`src/rtl/cache_miss_arbiter.sv`:
```
// Shared memory-port miss controller for I/D caches: grants one miss, issues block reads, routes fills.
// Optional macro ROUND_ROBIN_EN alternates tie priority; otherwise D-cache always wins ties.
module cache_miss_arbiter #(
  parameter int WORDS_PER_BLOCK = 2,
  parameter int CNT_W           = 2
) (
  input  logic        clk,
  input  logic        rst,
  input  logic        icache_miss,
  input  logic [15:0] icache_miss_addr,
  input  logic        dcache_miss,
  input  logic [15:0] dcache_miss_addr,
  input  logic        mem_data_valid,
  input  logic [15:0] mem_data_out,
  output logic        mem_en,
  output logic [15:0] mem_addr,
  output logic [15:0] fill_addr,
  output logic [15:0] fill_data,
  output logic        icache_fill_wen,
  output logic        dcache_fill_wen,
  output logic        icache_tag_wen,
  output logic        dcache_tag_wen,
  output logic        icache_fill_done,
  output logic        dcache_fill_done,
  output logic        busy
);

  typedef enum logic [1:0] {S_IDLE, S_ISSUE, S_WAIT, S_DONE} state_t;

  localparam logic [CNT_W-1:0] LAST = CNT_W'(WORDS_PER_BLOCK - 1);

  state_t           r_state;
  state_t           w_next;
  logic             r_grant_d;
  logic [15:0]      r_base;
  logic [CNT_W-1:0] r_issue_cnt;
  logic [CNT_W-1:0] r_ret_cnt;
  logic             w_favor_i;
  logic             w_any_miss;
  logic             w_grant_d;
  logic             w_ret;
  logic             w_ret_last;
  logic             w_issue_last;

  function automatic logic [15:0] word_addr(input logic [15:0] base, input logic [CNT_W-1:0] k);
    word_addr = base + ({{(16-CNT_W){1'b0}}, k} << 1);
  endfunction

  assign w_any_miss   = icache_miss | dcache_miss;
  assign w_grant_d    = dcache_miss & (~icache_miss | ~w_favor_i);
  // Returns only count while a fill is in flight; stray data in IDLE/DONE is dropped.
  assign w_ret        = mem_data_valid & ((r_state == S_ISSUE) | (r_state == S_WAIT));
  assign w_ret_last   = w_ret & (r_ret_cnt == LAST);
  assign w_issue_last = (r_state == S_ISSUE) & (r_issue_cnt == LAST);

`ifdef ROUND_ROBIN_EN
  logic r_favor_i;
  always_ff @(posedge clk) begin
    if (rst) begin
      r_favor_i <= 1'b0;
    end else if (r_state == S_DONE) begin
      r_favor_i <= r_grant_d;
    end
  end
  assign w_favor_i = r_favor_i;
`else
  assign w_favor_i = 1'b0;
`endif

  always_ff @(posedge clk) begin
    if (rst) begin
      r_state     <= S_IDLE;
      r_grant_d   <= 1'b0;
      r_issue_cnt <= '0;
      r_ret_cnt   <= '0;
    end else begin
      r_state <= w_next;
      if (r_state == S_IDLE) begin
        r_issue_cnt <= '0;
        r_ret_cnt   <= '0;
        if (w_any_miss) r_grant_d <= w_grant_d;
      end else begin
        if (r_state == S_ISSUE) r_issue_cnt <= r_issue_cnt + CNT_W'(1);
        if (w_ret)              r_ret_cnt   <= r_ret_cnt + CNT_W'(1);
      end
    end
  end

  // Block base is datapath only; it is never observed outside a granted fill.
  always_ff @(posedge clk) begin
    if (r_state == S_IDLE && w_any_miss) begin
      r_base <= (w_grant_d ? dcache_miss_addr : icache_miss_addr) & 16'hFFFC;
    end
  end

  always_comb begin
    w_next = r_state;
    case (r_state)
      S_IDLE:  if (w_any_miss) w_next = S_ISSUE;
      S_ISSUE: if (w_issue_last) w_next = w_ret_last ? S_DONE : S_WAIT;
      S_WAIT:  if (w_ret_last) w_next = S_DONE;
      S_DONE:  w_next = S_IDLE;
      default: w_next = S_IDLE;
    endcase
  end

  always_comb begin
    mem_en           = 1'b0;
    mem_addr         = '0;
    fill_addr        = '0;
    fill_data        = '0;
    icache_fill_wen  = 1'b0;
    dcache_fill_wen  = 1'b0;
    icache_tag_wen   = 1'b0;
    dcache_tag_wen   = 1'b0;
    icache_fill_done = 1'b0;
    dcache_fill_done = 1'b0;
    busy             = (r_state != S_IDLE);
    if (r_state == S_ISSUE) begin
      mem_en   = 1'b1;
      mem_addr = word_addr(r_base, r_issue_cnt);
    end
    if (w_ret) begin
      fill_addr       = word_addr(r_base, r_ret_cnt);
      fill_data       = mem_data_out;
      icache_fill_wen = ~r_grant_d;
      dcache_fill_wen = r_grant_d;
    end
    if (r_state == S_DONE) begin
      icache_tag_wen   = ~r_grant_d;
      dcache_tag_wen   = r_grant_d;
      icache_fill_done = ~r_grant_d;
      dcache_fill_done = r_grant_d;
    end
  end

endmodule

```
`config.mk`:
```
export PLATFORM = asap7
export DESIGN_NAME = cache_miss_arbiter
export DESIGN_NICKNAME = d
export VERILOG_FILES = /design/src/rtl/cache_miss_arbiter.sv
export SDC_FILE = /design/constraint.sdc
export NUM_CORES = 1
export LEC_CHECK = 0
export CAP_MARGIN = 20
export CORE_MARGIN = 1.5
export CORE_UTILIZATION = 45
export CORNER = WC
export DETAILED_ROUTE_END_ITERATION = 8
export DONT_BUFFER_PORTS = 1
export PLACE_DENSITY = 0.71
export SKIP_LAST_GASP = 1
export SLEW_MARGIN = 20
export SYNTH_ARGS = -nofsm -noshare
export SYNTH_HDL_FRONTEND = slang
export SYNTH_SLANG_ARGS = --single-unit
```
`constraint.sdc`:
```
# times in ps, capacitances in fF
create_clock -name clk -period 615 [get_ports clk]
set_clock_uncertainty 20 [all_clocks]
set_input_delay 123 -clock clk [delete_from_list [all_inputs] [get_ports clk]]
set_output_delay 123 -clock clk [all_outputs]
set_load 1 [all_outputs]
```
==> results of run 1 <==
## cell families (layout without fill, tap and decap cells)
kind of cell,Yosys count,count (layout)
compound gates,44,44
xor+xnor,5,5
buf+inv,50,39
flops,21,21
other cells,1,2
simple gates,124,124
## critical path: stages, from the launching register on
cell and delay [ps]:
DFFHQNx1 104, OR5x2 116, OR4x1 88, OR3x1 52
AND3x2 31
## power breakdown
| part | internal (W) | switching (W) |
|---|---|---|
| sequential | 0.0000393 | 0.00000920 |
| clock | 0.00000516 | 0.00000901 |
| combinational | 0.0000188 | 0.0000186 |
| total | 0.0000633 | 0.0000368 |
## flip-flops by register name, summed over array words and instances, names as in the netlist
signal,count
r_state,2
r_ret_cnt,2
r_grant_d,1
r_base,14
r_issue_cnt,2
## Yosys cell counts, types with 3 or more instances
master     n
BUFx2     17
OR3x1     15
XOR2x2     3
OA211x2   14
OA21x2     4
OAI21x1    7
OR4x1      6
BUFx3      4
DFFHQNx1  21
INVx1     23
OR2x4      3
AND2x2     9
OR5x1      3
OR4x2      3
BUFx6f     6
AOI21x1   17
NAND2x1   35
AND3x1    46
## what timing repair did
item	CTS	global route
hold buffers	0	0
setup buffers	5	3
cloned	0	0
endpoints found under the setup margin	2	3
gates resized for setup	2	1
## metrics by stage
stage | hold slack, ps | instances
2_1_floorplan | 70.7 | 246
6_report | 10.4 | 291
4_1_cts | 9.74 | 288
5_1_grt | 6.40 | 291
3_5_place_dp | 71.1 | 279
3_3_place_gp | 69.3 | 279
## layout make-up
| class | instances | area [sq um] |
|---|---|---|
| clock buffers | 4 | 0.292 |
| fillers | 327 | 30.8 |
| inverters | 23 | 1.01 |
| multi-input cells | 173 | 17.1 |
| flip-flops and latches | 21 | 6.14 |
| well taps | 56 | 1.63 |
| tie cells | 2 | 0.0875 |
| repair buffers | 12 | 0.875 |
## layer usage
metal	share of wire	track usage	routed length [um]
M3	0.38	0.0993	226
M6	0	0	0
M4	0.11	0.0237	66
M5	0.091	0.0316	54
M2	0.41	0.144	245
M7	0	0	0
## path summary, 6_finish.rpt
check / from / end / slack (ps) / cells past startpoint
setup / recovery: r_base[3] / mem_addr[15] / 11 / 4
setup reg to reg: r_state[1] / r_state[0] / 174 / 4
hold reg to reg: r_base[13] / r_base[13] / 77 / 1
hold / removal: rst / r_grant_d / 10 / 1
==> results.py, run 1 <==
metrics = {
    "logic_synthesis": {
        "yosysTopAreaCell": "DFFHQNx1",
        "yosys.area_share.simple": 0.420,
        "yosys_most_used_dff": "DFFHQNx1",
        "ys_warn_count": 1,
        "synth_seq_cells": 21,
        "synth_comb_area_leader": "simple AND/OR/NAND/NOR gates",
        "syn_area_sq_um": 26.7,
        "async_flop_share": 0,
        "syn_avg_cell_area_sq_um": 0.109,
        "synth-adder-area-share": 0,
        "post-synth-top-area-fraction": 0.229,
        "synth_xor_area_frac": 0.0300,
        "synth_cell_type_count": 25,
        "synth_compound_area_frac": 0.189,
        "ys_seq_area_frac": 0.229,
        "ys_top_cells_by_area": "DFFHQNx1 (23%), AND3x1 (15%), NAND2x1 (11%)",
        "synthCells": 245,
    },
    "cells_and_area": {
        "area_growth_syn_to_layout_pct": 1.58,
        "final_area_sq_um": 27.1,
        "final_common_cell": "AND3x1",
        "nets": 289,
        "final_util": 0.468,
        "mostFrequentLayoutCells": "AND3x1 (46), NAND2x1 (35), INVx1 (23)",
        "layout-drive-gt1-share": 0.255,
        "num_antenna_cells": 0,
    },
    "sta": {
        "slew_headroom": 0.329,
        "timing.final.crit_share": 0.982,
        "setup_viol": 0,
        "tns_ps": 0,
        "timing.final.ws_setup_ps": 11.0,
        "tightest_slew_ps": 215,
        "finalHoldViolCount": 0,
        "rsz0062_at_grt": "false",
        "max_clock_freq_mhz": 1660,
        "finalCriticalPeriod_ps": 604,
        "slew_viol_final": 0,
    },
    "run_status": {
        "outcome": "complete, no violations",
    },
    "routing": {
        "post_drt_wl_per_cell_um": 2.03,
        "drc_errors": 0,
        "ant_nets": 0,
        "viasPerCell": 7.05,
        "drt_wl_total_um": 592,
        "drt_iter0_drc": 31,
        "routed-via-count": 2053,
        "dr.pass1.iters": 3,
    },
    "cts": {
        "root_buffer": "BUFx2",
        "cts_tree": "built",
        "cts_made_buffers": 3,
        "cts-htree-levels": 1,
        "clock_latency_ps": 69,
        "clkSinkCount": 21,
        "cts.clk_slew.worst_paths_ps": 54,
        "clk_path_buf_depth": 2,
    },
    "die": {
        "start_util": 0.461,
        "dieArea_sq_um": 115,
        "die_h_um": 10.7,
        "ios": 109,
        "rows": 28,
        "core-area_sq_um": 58.0,
        "die-width_um": 10.7,
    },
    "placed_design": {
        "gp_congestion": 0.511,
        "hpwlAfterDp_um": 494,
        "dpl_cell_area_sq_um": 26.2,
        "port_buffers": 0,
        "dp_slack_ps": 66.0,
    },
    "grt": {
        "grt_pass1_wl_um": 892,
        "grt_max_degree": 33,
        "grt_pass1_vias": 1799,
        "grt_overflow": 0,
        "grt_use_total": 0.0605,
    },
    "power_and_ir_drop": {
        "p_total_w": 0.000100,
        "p_per_area_nw_per_um2": 3700,
        "p_leak_nw": 280,
        "vdd_drop_max_mv": 0.826,
    },
    "min_path": {
        "hold_class": "primary input to flip-flop",
    },
    "setup_path": {
        "end_kind": "primary output",
        "cp.arrival_ps": 461,
        "start_kind": "flip-flop",
        "crit_fanout": 10,
        "critPathKind": "flip-flop to primary output",
        "crit_required_ps": 472,
    },
    "run": {
        "cap_violations": 0,
    },
}
Note: power is estimated with default switching activity, not from simulation.
==> run 2, diff against run 1 <==
--- a/config.mk
+++ b/config.mk
@@ -6,12 +6,14 @@
 export NUM_CORES = 1
 export LEC_CHECK = 0
 export CAP_MARGIN = 20
+export CELL_PAD_IN_SITES_DETAIL_PLACEMENT = 1
+export CELL_PAD_IN_SITES_GLOBAL_PLACEMENT = 2
 export CORE_MARGIN = 1.5
-export CORE_UTILIZATION = 45
+export CORE_UTILIZATION = 35
 export CORNER = WC
 export DETAILED_ROUTE_END_ITERATION = 8
 export DONT_BUFFER_PORTS = 1
-export PLACE_DENSITY = 0.71
+export PLACE_DENSITY = 0.78
 export SKIP_LAST_GASP = 1
 export SLEW_MARGIN = 20
 export SYNTH_ARGS = -nofsm -noshare
==> constraint.sdc (replaced) <==
# times in ps, capacitances in fF
create_clock -name clk -period 615 [get_ports clk]
set_clock_uncertainty 20 [all_clocks]
set_input_delay 0 -clock clk [delete_from_list [all_inputs] [get_ports clk]]
set_output_delay 0 -clock clk [all_outputs]
set_load 1 [all_outputs]
==> run 2 against run 1 <==
Worst hold slack got worse by 8.2 ps; final cell count increased by 26%; routed wire length grew 21%; non-clock buffer count increased by 71; global-route usage grew 0.16 points; combinational power grew 19%; total power grew 9.9%; register-to-register slack got worse by 22 ps; sequential cell count stayed put; sequential share of layout area decreased by 3.7 points; worst setup slack better by 81 ps; critical path type unchanged; critical endpoint unchanged; largest power group unchanged; highest routed layer unchanged.
==> results.py, run 2 (same netlist as run 1, synthesis figures left out) <==
metrics = {
    "run_status": {
        "outcome": "complete, no violations",
    },
    "die": {
        "rows": 31,
        "start_util": 0.367,
        "ios": 109,
        "die-width_um": 11.7,
        "dieArea_sq_um": 138,
        "core-area_sq_um": 72.8,
        "die_h_um": 11.7,
    },
    "cts": {
        "clkSinkCount": 21,
        "root_buffer": "BUFx2",
        "cts.clk_slew.worst_paths_ps": 54,
        "post_cts_resized": 0,
        "postCtsHoldBufs": 83,
        "post_cts.repair.setup_buffers": 0,
        "cts_made_buffers": 3,
        "cts_tree": "built",
        "cts-htree-levels": 1,
        "clk_path_buf_depth": 2,
        "clock_latency_ps": 69,
    },
    "cells_and_area": {
        "layout-drive-gt1-share": 0.418,
        "num_antenna_cells": 0,
        "regMostFlops": "r_base",
        "nets": 360,
        "mostFrequentLayoutCells": "BUFx2 (87), AND3x1 (46), NAND2x1 (35)",
        "largest_reg_flops": 14,
        "final_common_cell": "BUFx2",
        "area_growth_syn_to_layout_pct": 21.4,
        "finalNonFillerCells": 368,
        "final_util": 0.446,
    },
    "grt": {
        "grt_overflow": 0,
        "use_m3": 0.117,
        "grt.busiest_layer": "M2",
        "grt_pass1_wl_mm": 1.12,
        "grt_pass1_vias": 2264,
        "grtUsagem4": 0.0272,
        "grt_max_degree": 33,
        "m2_usage": 0.136,
        "grt_use_total": 0.0621,
    },
    "setup_path": {
        "reg2reg_slack_ps": 153,
        "r2r_cells": 5,
        "crit_required_ps": 595,
        "start_kind": "flip-flop",
        "crit_fanout": 10,
        "critPathKind": "flip-flop to primary output",
        "reg2reg_from": "r_state[1]",
        "cp.arrival_ps": 503,
        "r2r-end": "r_state[0]",
        "end_kind": "primary output",
    },
    "sta": {
        "max_clock_freq_mhz": 1910,
        "finalCriticalPeriod_ps": 523,
        "rsz0062_at_grt": "false",
        "slew_viol_final": 0,
        "timing.final.ws_setup_ps": 92.1,
        "slew_headroom": 0.281,
        "tns_ps": 0,
        "timing.final.crit_share": 0.850,
        "finalHoldViolCount": 0,
        "setup_viol": 0,
        "tightest_slew_ps": 230,
    },
    "power_and_ir_drop": {
        "vdd_drop_max_mv": 0.811,
        "p_total_w": 0.000110,
        "p_per_area_nw_per_um2": 3400,
        "p_leak_nw": 350,
    },
    "placed_design": {
        "dp_slack_ps": 175,
        "gp_congestion": 0.513,
        "port_buffers": 0,
        "dp_cells": 281,
        "hpwlAfterDp_um": 536,
    },
    "routing": {
        "ant_nets": 0,
        "viasPerCell": 6.30,
        "drt_iter0_drc": 44,
        "drc_errors": 0,
        "drt_wl_total_um": 717,
        "routed-via-count": 2320,
        "dr.pass1.iters": 2,
        "post_drt_wl_per_cell_um": 1.95,
    },
    "run": {
        "cap_violations": 0,
    },
    "min_path": {
        "hold_class": "primary input to primary output",
        "hold_depth": 1,
        "hold_end": "fill_data[4]",
        "hp-start": "mem_data_valid",
    },
}
[run 2: cell count changes in the layout (fill, tap and decap cells not counted)]
| cell | delta |
|---|---|
| OR5x1 | +2 |
| DFFHQNx2 | -1 |
| DFFHQNx1 | +1 |
| BUFx2 | +71 |
| OR5x2 | -2 |
[run 2: cell type report]
class                           instances  area [sq um]
Clock buffer                            4         0.292
Fill cell                             550          40.3
Inverter                               23          1.01
Multi-Input combinational cell        173          17.1
Sequential cell                        21          6.12
Tap cell                               62          1.81
Tie cell                                2        0.0875
Timing Repair Buffer                   83          6.05
[run 2: worst max-delay path: stages (launching register included)]
cell      delay [ps]
DFFHQNx1         133
OR5x1            123
OR4x1             93
OR3x1             52
AND3x2            31
[run 2: how the worst max path moves through the flow]
| stage | from | to | slack, ps | cells past startpoint |
|---|---|---|---|---|
| after floorplan | r_base[4] | fill_addr[15] | 217 | 6 |
| after global placement | r_base[2] | mem_addr[15] | 178 | 4 |
| after detailed placement | r_state[1] | r_state[0] | 175 | 4 |
| after CTS | r_base[2] | mem_addr[15] | 87 | 4 |
| after global routing | r_base[2] | mem_addr[15] | 68 | 4 |
| final | r_base[2] | mem_addr[15] | 92 | 4 |
[run 2: stage by stage]
| stage | hold slack, ps | instance area, sq um |
|---|---|---|
| 6_report | 2.18 | 32.4 |
| 5_1_grt | 2.94 | 32.4 |
| 4_1_cts | 2.96 | 32.4 |
| 3_5_place_dp | -27.4 | 26.1 |
| 3_3_place_gp | -28.4 | 26.1 |
| 2_1_floorplan | -28.7 | 26.8 |
[run 2: power breakdown]
part	switching (W)	total (W)	internal, W
Sequential	0.0000121	0.0000515	0.0000393
Clock	0.00000900	0.0000142	0.00000516
Combinational	0.0000192	0.0000447	0.0000252
[run 2: per-layer routing]
layer / routed length, um / part of all wire
M2: 289 / 0.40
M3: 303 / 0.42
M4: 80 / 0.11
M5: 43 / 0.060
M6: 0 / 0
M7: 0 / 0
==> run 3, diff against run 2 <==
--- a/config.mk
+++ b/config.mk
@@ -5,15 +5,16 @@
 export SDC_FILE = /design/constraint.sdc
 export NUM_CORES = 1
 export LEC_CHECK = 0
+export ABC_AREA = 1
 export CAP_MARGIN = 20
 export CELL_PAD_IN_SITES_DETAIL_PLACEMENT = 1
 export CELL_PAD_IN_SITES_GLOBAL_PLACEMENT = 2
 export CORE_MARGIN = 1.5
-export CORE_UTILIZATION = 35
+export CORE_UTILIZATION = 36
 export CORNER = WC
 export DETAILED_ROUTE_END_ITERATION = 8
 export DONT_BUFFER_PORTS = 1
-export PLACE_DENSITY = 0.78
+export PLACE_DENSITY = 0.79
 export SKIP_LAST_GASP = 1
 export SLEW_MARGIN = 20
 export SYNTH_ARGS = -nofsm -noshare
==> constraint.sdc (replaced) <==
# times in ps, capacitances in fF
create_clock -name clk -period 490 [get_ports clk]
set_clock_uncertainty 20 [all_clocks]
set_input_delay 0 -clock clk [delete_from_list [all_inputs] [get_ports clk]]
set_output_delay 0 -clock clk [all_outputs]
set_load 1 [all_outputs]
==> run 3 against run 2 <==
Synthesized cell count increased by 14%; worst hold slack improved by 1.2 ps; global-route usage is essentially flat; via count increased by 2.8%; routed wire length grew 7.4%; die area grew 7.9%; final cell count is 6.0% higher; final area up 8.6%; total power increased to 3.2 times the previous value; clock power grew 32%; sequential share of layout area shrank 1.5 points; area after synthesis increased by 14%; largest cell class unchanged; largest power group is now combinational cells.
==> results.py, run 3 <==
metrics = {
    "logic_synthesis": {
        "ys_warn_count": 1,
        "post-synth-top-area-fraction": 0.202,
        "synth_xor_area_frac": 0.00528,
        "ys_seq_area_frac": 0.202,
        "synth_cell_type_count": 24,
        "syn_area_sq_um": 30.4,
        "synthCells": 279,
        "synth-adder-area-share": 0,
        "yosysTopAreaCell": "DFFHQNx1",
        "synth_comb_area_leader": "simple AND/OR/NAND/NOR gates",
        "ys_top_cells_by_area": "DFFHQNx1 (20%), AND2x2 (12%), NAND2x1 (11%)",
        "yosys.cell_count.top_type": "AND2x2",
        "async_flop_share": 0,
        "yosys.area_share.simple": 0.462,
        "synth_common_cells": "AND2x2 (40), NAND2x1 (38), NOR2x1 (29)",
        "syn_avg_cell_area_sq_um": 0.109,
        "yosys_most_used_dff": "DFFHQNx1",
        "synth_seq_cells": 21,
        "synth_compound_area_frac": 0.239,
    },
    "routing": {
        "drt_iter0_drc": 56,
        "wl_m3_um": 316,
        "viasPerCell": 6.12,
        "post_drt_wl_per_cell_um": 1.97,
        "routed-via-count": 2386,
        "m2_length_um": 332,
        "wl_m4_um": 83,
        "drc_errors": 0,
        "ant_nets": 0,
        "dr.pass1.iters": 2,
        "drt_wl_total_um": 770,
    },
    "power_and_ir_drop": {
        "p_per_area_nw_per_um2": 9920,
        "cell_internal_pwr_w": 0.000183,
        "vdd_drop_max_mv": 1.94,
        "p_clk_frac": 0.053,
        "combPwrFrac": 0.641,
        "p_leak_nw": 389,
        "swShare": 0.474,
        "p_seq_frac": 0.305,
        "power.switching_w": 0.000166,
    },
    "grt": {
        "grt_overflow": 0,
        "grt_max_degree": 30,
        "grt_use_total": 0.0618,
        "grt_pass1_vias": 2346,
        "grt_pass1_wl_mm": 1.22,
    },
    "die": {
        "die_h_um": 12.2,
        "ios": 109,
        "core-area_sq_um": 81.3,
        "dieArea_sq_um": 149,
        "die-width_um": 12.2,
        "start_util": 0.374,
        "rows": 33,
    },
    "cells_and_area": {
        "final_util": 0.433,
        "num_antenna_cells": 0,
        "nets": 378,
        "regMostFlops": "r_base",
        "final_common_cell": "BUFx2",
        "finalNonFillerCells": 390,
        "largest_reg_flops": 14,
        "layout-drive-gt1-share": 0.432,
        "area_growth_syn_to_layout_pct": 16.0,
        "mostFrequentLayoutCells": "BUFx2 (57), AND2x2 (40), NAND2x1 (38)",
    },
    "setup_path": {
        "crit_required_ps": 470,
        "path_buf_inv": 0,
        "cp_common_cell": "NOR2x2",
        "crit_slowest_cell": "DFFHQNx1",
        "critPathTopFamily": "simple AND/OR/NAND/NOR gates",
        "end_kind": "primary output",
        "cp.arrival_ps": 438,
        "critPathMaxStageDelay_ps": 136,
        "start_kind": "flip-flop",
        "crit_chain": "NOR2x2, NAND2x2, NOR2x2, AO21x1, NOR2x2",
        "critPathKind": "flip-flop to primary output",
        "crit_fanout": 7,
    },
    "run": {
        "cap_violations": 0,
    },
    "cts": {
        "clock_latency_ps": 70,
        "post_cts.repair.setup_buffers": 0,
        "cts_tree": "built",
        "cts-htree-levels": 1,
        "post_cts_resized": 0,
        "postCtsHoldBufs": 52,
        "root_buffer": "BUFx2",
        "cts_made_buffers": 3,
        "cts.clk_slew.worst_paths_ps": 58,
        "clk_path_buf_depth": 2,
        "clkSinkCount": 21,
    },
    "sta": {
        "tightest_slew_ps": 147,
        "slew_viol_final": 0,
        "finalHoldViolCount": 0,
        "max_clock_freq_mhz": 2180,
        "timing.final.crit_share": 0.935,
        "holdWs_ps": 3.37,
        "tns_ps": 0,
        "slew_headroom": 0.542,
        "rsz0062_at_grt": "false",
        "finalCriticalPeriod_ps": 458,
        "setup_viol": 0,
    },
    "placed_design": {
        "gp_congestion": 0.516,
        "dp_cells": 334,
        "hpwlAfterDp_um": 636,
        "port_buffers": 0,
    },
    "min_path": {
        "hold_class": "primary input to flip-flop",
    },
    "run_status": {
        "outcome": "complete, no violations",
    },
}
[run 3: per-layer routing]
layer  track usage  part of all wire  vias up
M7               0                 0        -
M6               0                 0        0
M5          0.0194             0.049        0
M4          0.0285              0.11       41
M3           0.113              0.41      134
M2           0.142              0.43     1237
M1               -                 -      974
[run 3: layout make-up]
cell class | count | area, sq um
clock buffer | 4 | 0.292
tap | 66 | 1.92
sequential | 21 | 6.12
tie | 2 | 0.0875
multi-input combinational | 215 | 21.5
inverter | 27 | 1.24
fill | 607 | 46.1
timing repair buffer | 55 | 4.10
[run 3: cells by family (layout without fill, tap and decap cells)]
family / count (synthesis) / in the layout
buffers and inverters: 42 / 86
DFF: 21 / 21
and+or+nand+nor: 143 / 143
other: 1 / 2
AOI/OAI and AO/OA: 71 / 71
xor gates and xnor gates: 1 / 1
[run 3: power by group through the flow]
stage | logic, W | registers [W] | clock network, W
after floorplan | 0.000199 | 0.0000995 | 0
after global placement | 0.000201 | 0.000109 | 0
after detailed placement | 0.000203 | 0.000109 | 0
after CTS | 0.000227 | 0.000107 | 0.0000187
after global routing | 0.000238 | 0.000109 | 0.0000200
final | 0.000224 | 0.000107 | 0.0000187
[run 3: stage by stage]
stage	setup slack (ps)	total power, W	instance area (sq um)
6_report	32.0	0.000349	35.2
5_1_grt	12.1	0.000367	35.2
4_1_cts	27.0	0.000352	35.2
3_5_place_dp	93.1	0.000311	31.2
3_3_place_gp	99.4	0.000309	31.2
2_1_floorplan	145	0.000298	30.4
[run 3: worst paths after layout]
kind / from / depth (start not counted) / endpoint / slack (ps)
worst max-delay path: r_base[2] / 5 / mem_addr[11] / 32
worst max register to register: r_state[1] / 6 / r_base[7] / 66
worst min-delay path: mem_data_valid / 5 / r_ret_cnt[0] / 3
worst min register to register: r_issue_cnt[0] / 1 / r_issue_cnt[0] / 86
[run 3: worst min-delay path, cell delays in order]
cell,delay (ps)
INVx1,9
AOI21x1,22
BUFx6f,42
NOR2x1,26
NOR3x2,24
